## config.mk

```make
export PLATFORM = ihp-sg13g2
export DESIGN_NAME = core_sequencer
export DESIGN_NICKNAME = d
export VERILOG_FILES = /design/src/rtl/seq_pkg.sv /design/src/rtl/sat_counter.sv /design/src/rtl/core_sequencer.sv
export SDC_FILE = /design/constraint.sdc
export NUM_CORES = 1
export LEC_CHECK = 0
export BUFFER_PORTS_ARGS = -buffer_cell sg13g2_buf_2
export CAP_MARGIN = 20
export CORE_MARGIN = 20
export CORE_UTILIZATION = 55
export CTS_CLUSTER_DIAMETER = 40
export DETAILED_ROUTE_END_ITERATION = 6
export PLACE_DENSITY = 0.8
export REMOVE_ABC_BUFFERS = 1
export SLEW_MARGIN = 20
export SYNTH_ARGS = -nofsm -noshare
export SYNTH_HDL_FRONTEND = slang
export SYNTH_SLANG_ARGS = --single-unit
```

## constraint.sdc

```tcl
create_clock -name clk -period 2.85 [get_ports clk]
set_input_delay 0.4275 -clock clk [delete_from_list [all_inputs] [get_ports clk]]
set_output_delay 0.4275 -clock clk [all_outputs]
set_load 0.02 [all_outputs]
```

## src/rtl/seq_pkg.sv

```systemverilog
`default_nettype none
//==============================================================
// Module : seq_pkg
// Brief  : state encoding, widths and defaults for core_sequencer
// Rev    : 1.0
//==============================================================
package seq_pkg;

   localparam int ADDR_W = 8;
   localparam int DATA_W = 8;
   localparam int CNT_W  = 16;

   localparam int DEF_HOLD_CYCLES = 4;
   localparam int DEF_TIMEOUT     = 4096;
   localparam int DEF_DUMP_BASE   = 0;
   localparam int DEF_DUMP_LEN    = 16;

   typedef enum logic [2:0] {
      ST_IDLE  = 3'd0,
      ST_HOLD  = 3'd1,
      ST_RUN   = 3'd2,
      ST_FETCH = 3'd3,
      ST_SEND  = 3'd4,
      ST_DONE  = 3'd5,
      ST_FAULT = 3'd6
   } seq_state_t;

endpackage
`default_nettype wire

```

## src/rtl/sat_counter.sv

```systemverilog
`default_nettype none
//==============================================================
// Module : sat_counter
// Brief  : up-counter with clear and enable, sticks at all-ones
// Rev    : 1.0
//==============================================================
module sat_counter #(
   parameter int WIDTH = 16
) (
   input  logic             clk,
   input  logic             reset,
   input  logic             clr,
   input  logic             en,
   output logic [WIDTH-1:0] count
);

   always_ff @(posedge clk) begin
      if (reset || clr) begin
         count <= '0;
      end else if (en && (count != {WIDTH{1'b1}})) begin
         count <= count + WIDTH'(1);
      end
   end

endmodule
`default_nettype wire

```

## src/rtl/core_sequencer.sv

```systemverilog
`default_nettype none
//==============================================================
// Module : core_sequencer
// Brief  : resets and runs a CPU core, then dumps data memory beats
// Rev    : 1.0
//==============================================================
module core_sequencer
   import seq_pkg::*;
#(
   parameter int HOLD_CYCLES = DEF_HOLD_CYCLES,
   parameter int TIMEOUT     = DEF_TIMEOUT,
   parameter int DUMP_BASE   = DEF_DUMP_BASE,
   parameter int DUMP_LEN    = DEF_DUMP_LEN
) (
   input  logic              clk,
   input  logic              reset,
   input  logic              start,
   output logic              core_reset,
   output logic              core_req,
   input  logic              core_done,
   output logic [ADDR_W-1:0] mem_rd_addr,
   input  logic [DATA_W-1:0] mem_rd_data,
   output logic              out_valid,
   input  logic              out_ready,
   output logic [ADDR_W-1:0] out_addr,
   output logic [DATA_W-1:0] out_data,
   output logic              busy,
   output logic              timeout,
   output logic [CNT_W-1:0]  run_cycles
);

   seq_state_t        r_state;
   seq_state_t        w_next;
   logic [CNT_W-1:0]  w_hold_cnt;
   logic [ADDR_W-1:0] r_index;
   logic [ADDR_W-1:0] r_out_addr;
   logic [DATA_W-1:0] r_out_data;
   logic              r_timeout;
   logic              w_launch;
   logic              w_hold_en;
   logic              w_run_en;
   logic              w_last_hold;
   logic              w_run_limit;
   logic              w_beat;
   logic              w_last_beat;

   assign w_launch    = start && ((r_state == ST_IDLE) || (r_state == ST_DONE) || (r_state == ST_FAULT));
   assign w_hold_en   = (r_state == ST_HOLD);
   // The cycle core_done is seen is not counted as a run cycle.
   assign w_run_en    = (r_state == ST_RUN) && !core_done;
   assign w_last_hold = (w_hold_cnt == CNT_W'(HOLD_CYCLES - 1));
   assign w_run_limit = (run_cycles == CNT_W'(TIMEOUT - 1));
   assign w_beat      = (r_state == ST_SEND) && out_ready;
   assign w_last_beat = (r_index == ADDR_W'(DUMP_LEN - 1));
   assign mem_rd_addr = ADDR_W'(DUMP_BASE) + r_index;

   sat_counter #(.WIDTH(CNT_W)) u_hold_cnt (
      .clk   (clk),
      .reset (reset),
      .clr   (w_launch),
      .en    (w_hold_en),
      .count (w_hold_cnt)
   );

   sat_counter #(.WIDTH(CNT_W)) u_run_cnt (
      .clk   (clk),
      .reset (reset),
      .clr   (w_launch),
      .en    (w_run_en),
      .count (run_cycles)
   );

   always_ff @(posedge clk) begin
      if (reset) begin
         r_state <= ST_IDLE;
      end else begin
         r_state <= w_next;
      end
   end

   always_comb begin
      w_next = r_state;
      case (r_state)
         ST_IDLE, ST_DONE, ST_FAULT: if (start) w_next = ST_HOLD;
         ST_HOLD:  if (w_last_hold) w_next = ST_RUN;
         // Done has priority over the timeout on the same cycle.
         ST_RUN: begin
            if (core_done) begin
               w_next = ST_FETCH;
            end else if (w_run_limit) begin
               w_next = ST_FAULT;
            end
         end
         ST_FETCH: w_next = ST_SEND;
         ST_SEND:  if (out_ready) w_next = w_last_beat ? ST_DONE : ST_FETCH;
         default:  w_next = ST_IDLE;
      endcase
   end

   always_ff @(posedge clk) begin
      if (reset) begin
         r_timeout  <= 1'b0;
         r_index    <= '0;
         r_out_addr <= '0;
         r_out_data <= '0;
      end else begin
         if (w_launch) begin
            r_timeout <= 1'b0;
            r_index   <= '0;
         end else begin
            if (w_run_en && w_run_limit) r_timeout <= 1'b1;
            if (w_beat) r_index <= r_index + ADDR_W'(1);
         end
         if (r_state == ST_FETCH) begin
            r_out_addr <= mem_rd_addr;
            r_out_data <= mem_rd_data;
         end
      end
   end

   // Outputs depend on state only, so out_ready never reaches out_valid combinationally.
   always_comb begin
      core_reset = 1'b0;
      core_req   = 1'b0;
      out_valid  = 1'b0;
      busy       = 1'b0;
      case (r_state)
         ST_IDLE:  core_reset = 1'b1;
         ST_HOLD:  begin core_reset = 1'b1; busy = 1'b1; end
         ST_RUN:   begin core_req = 1'b1; busy = 1'b1; end
         ST_FETCH: busy = 1'b1;
         ST_SEND:  begin out_valid = 1'b1; busy = 1'b1; end
         ST_FAULT: core_reset = 1'b1;
         default:  ;
      endcase
   end

   assign timeout  = r_timeout;
   assign out_addr = r_out_addr;
   assign out_data = r_out_data;

endmodule
`default_nettype wire

```

==> results of run 1 <==
worst max-delay path by stage:
stage          startpoint                   to  slack (ps)
5_1_grt        r_state[0]   u_run_cnt.count[0]         950
3_3_place_gp   r_state[0]   u_run_cnt.count[0]        1210
3_5_place_dp   r_state[0]   u_run_cnt.count[0]        1160
4_1_cts        r_state[0]   u_run_cnt.count[0]        1150
6_report       r_state[0]   u_run_cnt.count[0]        1140
2_1_floorplan  r_state[0]  u_hold_cnt.count[5]        1460
routing by layer:
layer	GRT usage (%)	vias up	wire length (µm)
Metal5	0	-	0
Metal3	10.3	69	4100
Metal2	21.3	1193	6030
Metal1	-	1458	-
Metal4	0.142	0	335
kinds of logic after synthesis:
group	Yosys count	synth area share (%)
flip-flops	60	51.8
AO/OA/AOI/OAI	46	7.61
AND/OR/NAND/NOR	184	29.0
buffers and inverters	26	3.20
other	1	0.128
multiplexers	5	1.60
XOR/XNOR	26	6.65
sequential cells by signal, summed over array words and instances, names as in the netlist:
name / count
timeout: 1
r_state: 3
out_data: 8
r_index: 8
u_run_cnt.count: 16
u_hold_cnt.count: 16
out_addr: 8
layout by cell type, fill, tap and decap left out, types with 12 or more instances in the layout:
cell and count:
nand2_1 50, tiehi 60, buf_2 57, buf_8 16
inv_1 17, nor3_1 13, buf_1 15, and2_1 12
nor4_1 13, xnor2_1 19, nor2_1 40, a21oi_1 33
nand3_1 15, dfrbpq_1 60
per-stage QoR:
step                util (%)  instances
floorplan                  -        394
global placement        66.5        466
detailed placement      66.5        466
CTS                     70.7        487
global route            70.7        487
finish                  70.7        487
report_power, final:
part           switching, W  internal [W]
combinational      0.000186      0.000103
sequential        0.0000263       0.00119
clock              0.000238      0.000426
total              0.000450       0.00172
area by class of cell:
type                       count  area share, %
multi-input combinational    261           36.2
clock buffer                  17           5.57
inverter                      13           1.01
clock inverter                 4          0.310
sequential                    60           41.8
tie                           60           6.19
timing repair buffer          72           8.90
tightest hold or removal path: cells and delay by family:
family	cells	cell delay, ps
buffers and inverters	1	60
AO/OA/AOI/OAI	1	50
AND/OR/NAND/NOR	1	30
==> out/metrics.csv, run 1 <==
metric;value;unit
top-area cell type share of the netlist area;51.8;%
Hold Path Depth;3;
CP required;3060;ps
Total Routing Usage GR;7.56;%
Top Family by Delay on Critical Path;buffers and inverters;
CTS tree;done;
antenna-violating nets left;0;
FF-to-FF path depth;8;
Hold Crit Class;in -> reg;
Least-Margin Pin Slew;351;ps
Post-CTS Setup Repair Bufs;0;
Well Taps;0;
# rows;26;
R2R setup slack;1140;ps
Final WS setup;1140;ps
IO Pins;58;
Crit Path Category;reg -> reg;
relative slew slack;86.0;%
slowest cell on the critical path;dfrbpq_1;
mapped cell area;5680;µm²
clock latency at the later pin of the worst-skew pair;330;ps
vias in the first global route;2722;
# Max-Cap Violations;0;
Cells after Synth;348;
Setup TNS Final;0;ps
post-route clock period utilization;60.0;%
register area;2940;µm²
routed vias/inst;5.59;
Synth area leaders;dfrbpq_1 (52%), nand2_1 (6.4%), a21oi_1 (5.3%);
WL per Instance;21.5;µm
flop and latch count out of synthesis;60;
fin crit period;1710;ps
IO buf count;57;
Layout fillers;477;
YS warnings;1;
CP Launch Type;register;
gpl congestion;0.463;
most frequent cells after synthesis;dfrbpq_1 (60), nand2_1 (50), nor2_1 (40);
pre-CTS WS;1160;ps
CTS Buffer Depth;2;
final wirelength;10500;µm
Cell Chain, Critical Path;buf_1, xor2_1, mux2_1, a21o_1, buf_1, buf_1, buf_1, nor3_1;
most used cell, CP;buf_1;
drt first pass iters;4;
Final setup viols;0;
GRT overflow;0;
clock net sink count;60;
global-route wire length before repair;16800;µm
Stages on worst setup path;8;
ANT cells;0;
# hold bufs at CTS;0;
First DRT Iteration DRCs;166;
H-Tree Depth;4;
Yosys top cell by area;dfrbpq_1;
max incr delay on CP;250;ps
Layout area overhead;23.9;%
Max VDD drop;0.00661;V
Initial Util;57.0;%
RSZ-0062 raised after global routing;false;
outcome;finished with violations;
cell with the most instances after synthesis;dfrbpq_1;
root buf cell;buf_4;
r2r endpoint;u_run_cnt.count[0];
Placed Area;6620;µm²
critical-path maximum fanout;8;
Final #Nets;498;
final hold vios;0;
post-synthesis sequential area ratio;51.8;%
worst r2r src;r_state[0];
area of the multi-input gates;2550;µm²
endpoint class of the critical path;register;
die footprint;20000;µm²
post-route cell area;7030;µm²
DRC viols;0;
pwr dens;308;nW/µm²
count of different cell masters after synthesis;34;
Core Box Area;9950;µm²
Die Width;142;µm
die height;142;µm
Tot Pwr;0.00217;W
largest net degree at the start of global routing;17;
CP bufs+invs;4;
CP arrival;1920;ps
Hold EP;out_data[6];
WHS;274;ps
top_reg_cell synth;dfrbpq_1;
share of layout cells above drive strength 1;16.4;%
clock slew at reported path FFs;30;ps
hpwl dp;8160;µm
CTS resizes;0;
Pleak;217;nW
initial antenna violation count;0;
fmax;0.585;GHz
hold wc startpoint;mem_rd_data[6];
worst clock skew;4.38;ps
failing checks;fanout limit;
Avg Inst Size Synth;16.3;µm²
pins over their fanout limit;1;
total CTS buffers;17;
final number of max-transition violations;0;
DR vias;2720;
No activity file was read; power rests on OpenSTA's default activity.
==> run 2, diff against run 1 <==
==> constraint.sdc (replaced) <==
create_clock -name clk -period 1.7 [get_ports clk]
set_input_delay 0.255 -clock clk [delete_from_list [all_inputs] [get_ports clk]]
set_output_delay 0.255 -clock clk [all_outputs]
set_load 0.02 [all_outputs]
==> run 2 against run 1 <==
Against the previous run:
- the flow still finishes with violations (fanout limit)
- clock skew grew 0.74 ps
- hold slack lost 180 ps
- power grew 67%
- critical path type unchanged
- largest cell class unchanged
==> out/metrics.csv, run 2 (synthesized netlist as in run 1, its figures left out) <==
metric;value;unit;change
outcome;finished with violations;;unchanged
failing checks;fanout limit;;unchanged
GRT overflow;0;;unchanged
largest registers;u_hold_cnt.count x16, u_run_cnt.count x16;;unchanged
IO Pins;58;;unchanged
First DRT Iteration DRCs;174;;was 166
RSZ-0062 raised after global routing;false;;unchanged
final number of max-transition violations;0;;unchanged
relative slew slack;83.2;%;was 86.0%
Initial Util;57.0;%;unchanged
antenna-violating nets left;0;;unchanged
largest net degree at the start of global routing;17;;unchanged
pre-CTS WS;317;ps;was 1160 ps
worst clock skew;5.12;ps;was 4.38 ps
DRC viols;0;;unchanged
CP required;1900;ps;was 3060 ps
total CTS buffers;17;;unchanged
fin crit period;1410;ps;was 1710 ps
WHS;97.7;ps;was 274 ps
Well Taps;0;;unchanged
Top Family by Delay on Critical Path;simple AND/OR/NAND/NOR gates;;was buffers and inverters
critical-path maximum fanout;7;;was 8
# hold bufs at CTS;0;;unchanged
hpwl dp;8210;µm;was 8160 µm
Hold Crit Class;in -> reg;;unchanged
Cells after DPL;465;;was 466
IO buf count;57;;unchanged
endpoint class of the critical path;register;;unchanged
routed vias/inst;5.52;;was 5.59
pwr dens;517;nW/µm²;was 308 nW/µm²
vias in the first global route;2655;;was 2722
commonest non-fill, non-tap cells in the layout;dfrbpq_1 (60), tiehi (60), buf_2 (58);;was dfrbpq_1 (60), tiehi (60), buf_2 (57)
clock latency at the later pin of the worst-skew pair;330;ps;about the same
H-Tree Depth;4;;unchanged
most used cell, CP;or3_1;;was buf_1
WL per Instance;21.4;µm;was 21.5 µm
Max VDD drop;0.00728;V;was 0.00661 V
Cell Chain, Critical Path;nand4_1, or3_1, o21ai_1, or3_1, a21oi_1;;was buf_1, xor2_1, mux2_1, a21o_1, buf_1, buf_1, buf_1, nor3_1
global-route wire length before repair;16400;µm;was 16800 µm
die footprint;20000;µm²;unchanged
CP arrival;1620;ps;was 1920 ps
# rows;26;;unchanged
fmax;0.707;GHz;was 0.585 GHz
Least-Margin Pin Slew;421;ps;was 351 ps
Internal;0.00288;W;was 0.00172 W
switch share;20.6;%;was 20.8%
CP Launch Type;register;;unchanged
CP bufs+invs;0;;was 4
ANT cells;0;;unchanged
Layout fillers;464;;was 477
slowest cell on the critical path;o21ai_1;;was dfrbpq_1
CTS Buffer Depth;2;;unchanged
root buf cell;buf_4;;unchanged
Final #Nets;497;;was 498
Die Width;142;µm;unchanged
Comb power frac;13.6;%;was 13.3%
share of layout cells above drive strength 1;16.7;%;was 16.4%
pins over their fanout limit;1;;unchanged
max incr delay on CP;360;ps;was 250 ps
Final WS setup;286;ps;was 1140 ps
Clk pwr share;30.4;%;was 30.6%
Placed Area;6610;µm²;was 6620 µm²
clock net sink count;60;;unchanged
clock slew at reported path FFs;30;ps;about the same
gpl congestion;0.465;;was 0.463
# Max-Cap Violations;0;;unchanged
sequential power share;56.0;%;was 56.1%
Layout area overhead;23.8;%;was 23.9%
Non-Filler Instances;486;;was 487
post-route cell area;7030;µm²;about the same
final wirelength;10400;µm;was 10500 µm
CTS tree;done;;unchanged
Net Sw Power;0.000748;W;was 0.000450 W
Pleak;219;nW;was 217 nW
register area;2940;µm²;unchanged
area of the multi-input gates;2550;µm²;unchanged
CTS resizes;0;;unchanged
die height;142;µm;unchanged
final hold vios;0;;unchanged
Post-CTS Setup Repair Bufs;0;;unchanged
Final setup viols;0;;unchanged
Crit Path Category;reg -> reg;;unchanged
initial antenna violation count;0;;unchanged
DR vias;2681;;was 2720
Setup TNS Final;0;ps;unchanged
drt first pass iters;4;;unchanged
post-route clock period utilization;83.2;%;was 60.0%
Core Box Area;9950;µm²;unchanged
Total Routing Usage GR;7.32;%;was 7.56%
## run 2: cell count changes in the layout (fill, tap and decap cells not counted), sizes merged
| cell | change |
|---|---|
| buf | -1 |
## run 2: worst min-delay path, stage by stage
cell and delay, ps:
buf_2 60, nand2_1 30, a21oi_1 50
## run 2: layout make-up
type                       count  share of cell area (%)
sequential                    60                    41.8
timing repair buffer          71                    8.83
tie                           60                    6.20
clock buffer                  17                    5.58
inverter                      13                    1.01
multi-input combinational    261                    36.3
clock inverter                 4                   0.310
## run 2: per-layer routing
layer | up-vias | routed length (µm) | track usage (%)
Metal1 | 1451 | - | -
Metal4 | 0 | 378 | 0.213
Metal5 | - | 0 | 0
Metal3 | 56 | 4120 | 10.3
Metal2 | 1174 | 5890 | 20.1
## run 2: final timing paths
kind	start	cells after the start	end	slack, ps
max reg2reg	u_run_cnt.count[14]	5	u_run_cnt.count[4]	290
min reg2reg	timeout	2	timeout	290
min	mem_rd_data[5]	3	out_data[5]	100
max	u_run_cnt.count[14]	5	u_run_cnt.count[4]	290
## run 2: power groups by stage
stage                     logic, W  registers [W]  clock network, W
after floorplan           0.000284        0.00207                 0
final                     0.000492        0.00203           0.00110
after global placement    0.000478        0.00205                 0
after detailed placement  0.000490        0.00205                 0
after CTS                 0.000494        0.00203           0.00113
after global routing      0.000545        0.00204           0.00118
## run 2: stage by stage
stage / utilization (%) / power, W
finish: 70.6 / 0.00363
CTS: 70.6 / 0.00365
global route: 70.6 / 0.00376
detailed placement: 66.4 / 0.00254
global placement: 66.4 / 0.00252
floorplan: - / 0.00236
==> run 3, diff against run 2 <==
==> constraint.sdc (replaced) <==
create_clock -name clk -period 1.4 [get_ports clk]
set_input_delay 0.21 -clock clk [delete_from_list [all_inputs] [get_ports clk]]
set_output_delay 0.21 -clock clk [all_outputs]
set_load 0.02 [all_outputs]
==> run 3 against run 2 <==
Against the previous run:
- register-to-register slack got worse by 180 ps
- cell count rose by 1.2%
- clock power rose by 22%
- non-clock buffer count rose by 6
- hold slack got worse by 48 ps
- critical path type is now reg -> out
- the run still ends with fanout limit unresolved
- count of clock-buffer cells in the layout did not move
- design area rose by 0.62%
==> out/metrics.csv, run 3 (synthesized netlist as in run 1, its figures left out) <==
metric;value;unit;change
outcome;finished with violations;;unchanged
DR vias;2692;;was 2681
Least-Margin Pin Slew;307;ps;was 421 ps
Total Routing Usage GR;7.32;%;unchanged
register area;2940;µm²;unchanged
ANT cells;0;;unchanged
Initial Util;57.0;%;unchanged
Top Family by Delay on Critical Path;simple AND/OR/NAND/NOR gates;;unchanged
clock net sink count;60;;unchanged
# rows;26;;unchanged
Max VDD drop;0.00480;V;was 0.00728 V
Well Taps;0;;unchanged
CTS resizes;0;;unchanged
largest registers;u_hold_cnt.count x16, u_run_cnt.count x16;;unchanged
IO Pins;58;;unchanged
drt first pass iters;4;;unchanged
Pleak;214;nW;was 219 nW
endpoint class of the critical path;output pin;;was register
area of the multi-input gates;2550;µm²;unchanged
total CTS buffers;17;;unchanged
max incr delay on CP;240;ps;was 360 ps
die footprint;20000;µm²;unchanged
CP arrival;1140;ps;was 1620 ps
sequential power share;55.9;%;was 56.0%
First DRT Iteration DRCs;135;;was 174
Metal3 routed WL;4120;µm;about the same
final wirelength;10300;µm;was 10400 µm
global-route wire length before repair;16400;µm;about the same
fin crit period;1350;ps;
Stages on worst setup path;3;;was 5
vias in the first global route;2747;;was 2655
routed vias/inst;5.47;;was 5.52
largest net degree at the start of global routing;17;;unchanged
CP Capture Point;out_valid;;was u_run_cnt.count[4]
H-Tree Depth;4;;unchanged
Final setup viols;0;;unchanged
Crit. Startpoint;r_state[1];;was u_run_cnt.count[14]
FF-to-FF path depth;6;;was 5
root buf cell;buf_4;;unchanged
CTS tree;done;;unchanged
Internal;0.00350;W;was 0.00288 W
Cells after DPL;471;;was 465
Hold Crit Class;in -> reg;;unchanged
Die Width;142;µm;unchanged
Clk pwr share;30.4;%;about the same
Net Sw Power;0.000921;W;was 0.000748 W
final hold vios;0;;unchanged
Layout area overhead;24.6;%;was 23.8%
CP Launch Type;register;;unchanged
CTS Buffer Depth;2;;unchanged
clock latency at the later pin of the worst-skew pair;330;ps;about the same
Cell Chain, Critical Path;nor2_1, and2_1, buf_2;;was nand4_1, or3_1, o21ai_1, or3_1, a21oi_1
# Max-Cap Violations;0;;unchanged
final number of max-transition violations;0;;unchanged
DRC viols;0;;unchanged
Final #Nets;503;;was 497
initial antenna violation count;0;;unchanged
IO buf count;57;;unchanged
CP bufs+invs;1;;was 0
CP required;1190;ps;was 1900 ps
slowest cell on the critical path;dfrbpq_1;;was o21ai_1
pins over their fanout limit;1;;unchanged
Final Core Density;71.0;%;was 70.6%
pwr dens;626;nW/µm²;was 517 nW/µm²
Comb power frac;13.7;%;was 13.6%
clock slew at reported path FFs;30;ps;about the same
worst clock skew;1.85;ps;was 5.12 ps
Layout fillers;477;;was 464
worst r2r src;r_state[1];;was u_run_cnt.count[14]
# hold bufs at CTS;0;;unchanged
RSZ-0062 raised after global routing;false;;unchanged
Routed Metal2 length;6080;µm;was 5890 µm
Post-CTS Setup Repair Bufs;0;;unchanged
commonest non-fill, non-tap cells in the layout;dfrbpq_1 (60), tiehi (60), buf_2 (58);;unchanged
post-route clock period utilization;96.6;%;
GRT overflow;0;;unchanged
relative slew slack;87.7;%;was 83.2%
hpwl dp;8000;µm;was 8210 µm
r2r endpoint;u_run_cnt.count[4];;unchanged
Non-Filler Instances;492;;was 486
failing checks;fanout limit;;unchanged
Crit Path Category;reg -> out;;was reg -> reg
share of layout cells above drive strength 1;16.5;%;was 16.7%
antenna-violating nets left;0;;unchanged
switch share;20.8;%;was 20.6%
R2R setup slack;110;ps;was 290 ps
WL per Instance;21.0;µm;was 21.4 µm
critical-path maximum fanout;8;;was 7
Core Box Area;9950;µm²;unchanged
Setup TNS Final;0;ps;unchanged
wire length on Metal4;120;µm;was 378 µm
fmax;0.739;GHz;
die height;142;µm;unchanged
gpl congestion;0.464;;was 0.465
-- run 3: changes by cell type in the layout (fill, tap and decap cells not counted), sizes merged --
cell,before,now
buf,88,94
-- run 3: through the flow --
stage | area (µm²) | setup slack, ps | hold WS [ps] | total power (W)
floorplan | 5990 | 9.10 | 263 | 0.00286
global route | 7070 | 4.77 | 32.1 | 0.00458
global placement | 6660 | 181 | 279 | 0.00308
finish | 7070 | 47.5 | 50.1 | 0.00443
CTS | 7070 | 67.7 | 39.6 | 0.00445
detailed placement | 6660 | 134 | 278 | 0.00309
-- run 3: final cells by class --
type / instances / area share [%]
timing repair buffer: 77 / 9.39
multi-input combinational: 261 / 36.0
clock inverter: 4 / 0.308
inverter: 13 / 1.00
clock buffer: 17 / 5.54
sequential: 60 / 41.6
tie: 60 / 6.16
-- run 3: worst min-delay path: cells and delay by family --
kind	cells	cell delay, ps
buf+inv	1	60
compound gates	1	50
simple gates	1	30
-- run 3: worst min-delay path by stage --
stage	startpoint	end	cells past startpoint
after CTS	mem_rd_data[0]	out_data[0]	3
after global routing	mem_rd_data[0]	out_data[0]	3
after detailed placement	timeout	timeout	2
after global placement	timeout	timeout	2
after floorplan	reset	out_addr[0]	1
final	mem_rd_data[0]	out_data[0]	3
-- run 3: layer usage --
metal | global-route usage [%] | vias to the layer above | share of wire [%]
Metal1 | - | 1464 | -
Metal2 | 20.4 | 1196 | 59
Metal3 | 10.2 | 32 | 40
Metal4 | 0 | 0 | 1.2
Metal5 | 0 | - | 0
-- run 3: power by group through the flow --
stage | logic [W] | registers [W] | clock network (W)
floorplan | 0.000344 | 0.00252 | 0
global placement | 0.000588 | 0.00249 | 0
detailed placement | 0.000601 | 0.00249 | 0
CTS | 0.000610 | 0.00247 | 0.00137
global route | 0.000665 | 0.00248 | 0.00144
finish | 0.000608 | 0.00247 | 0.00134
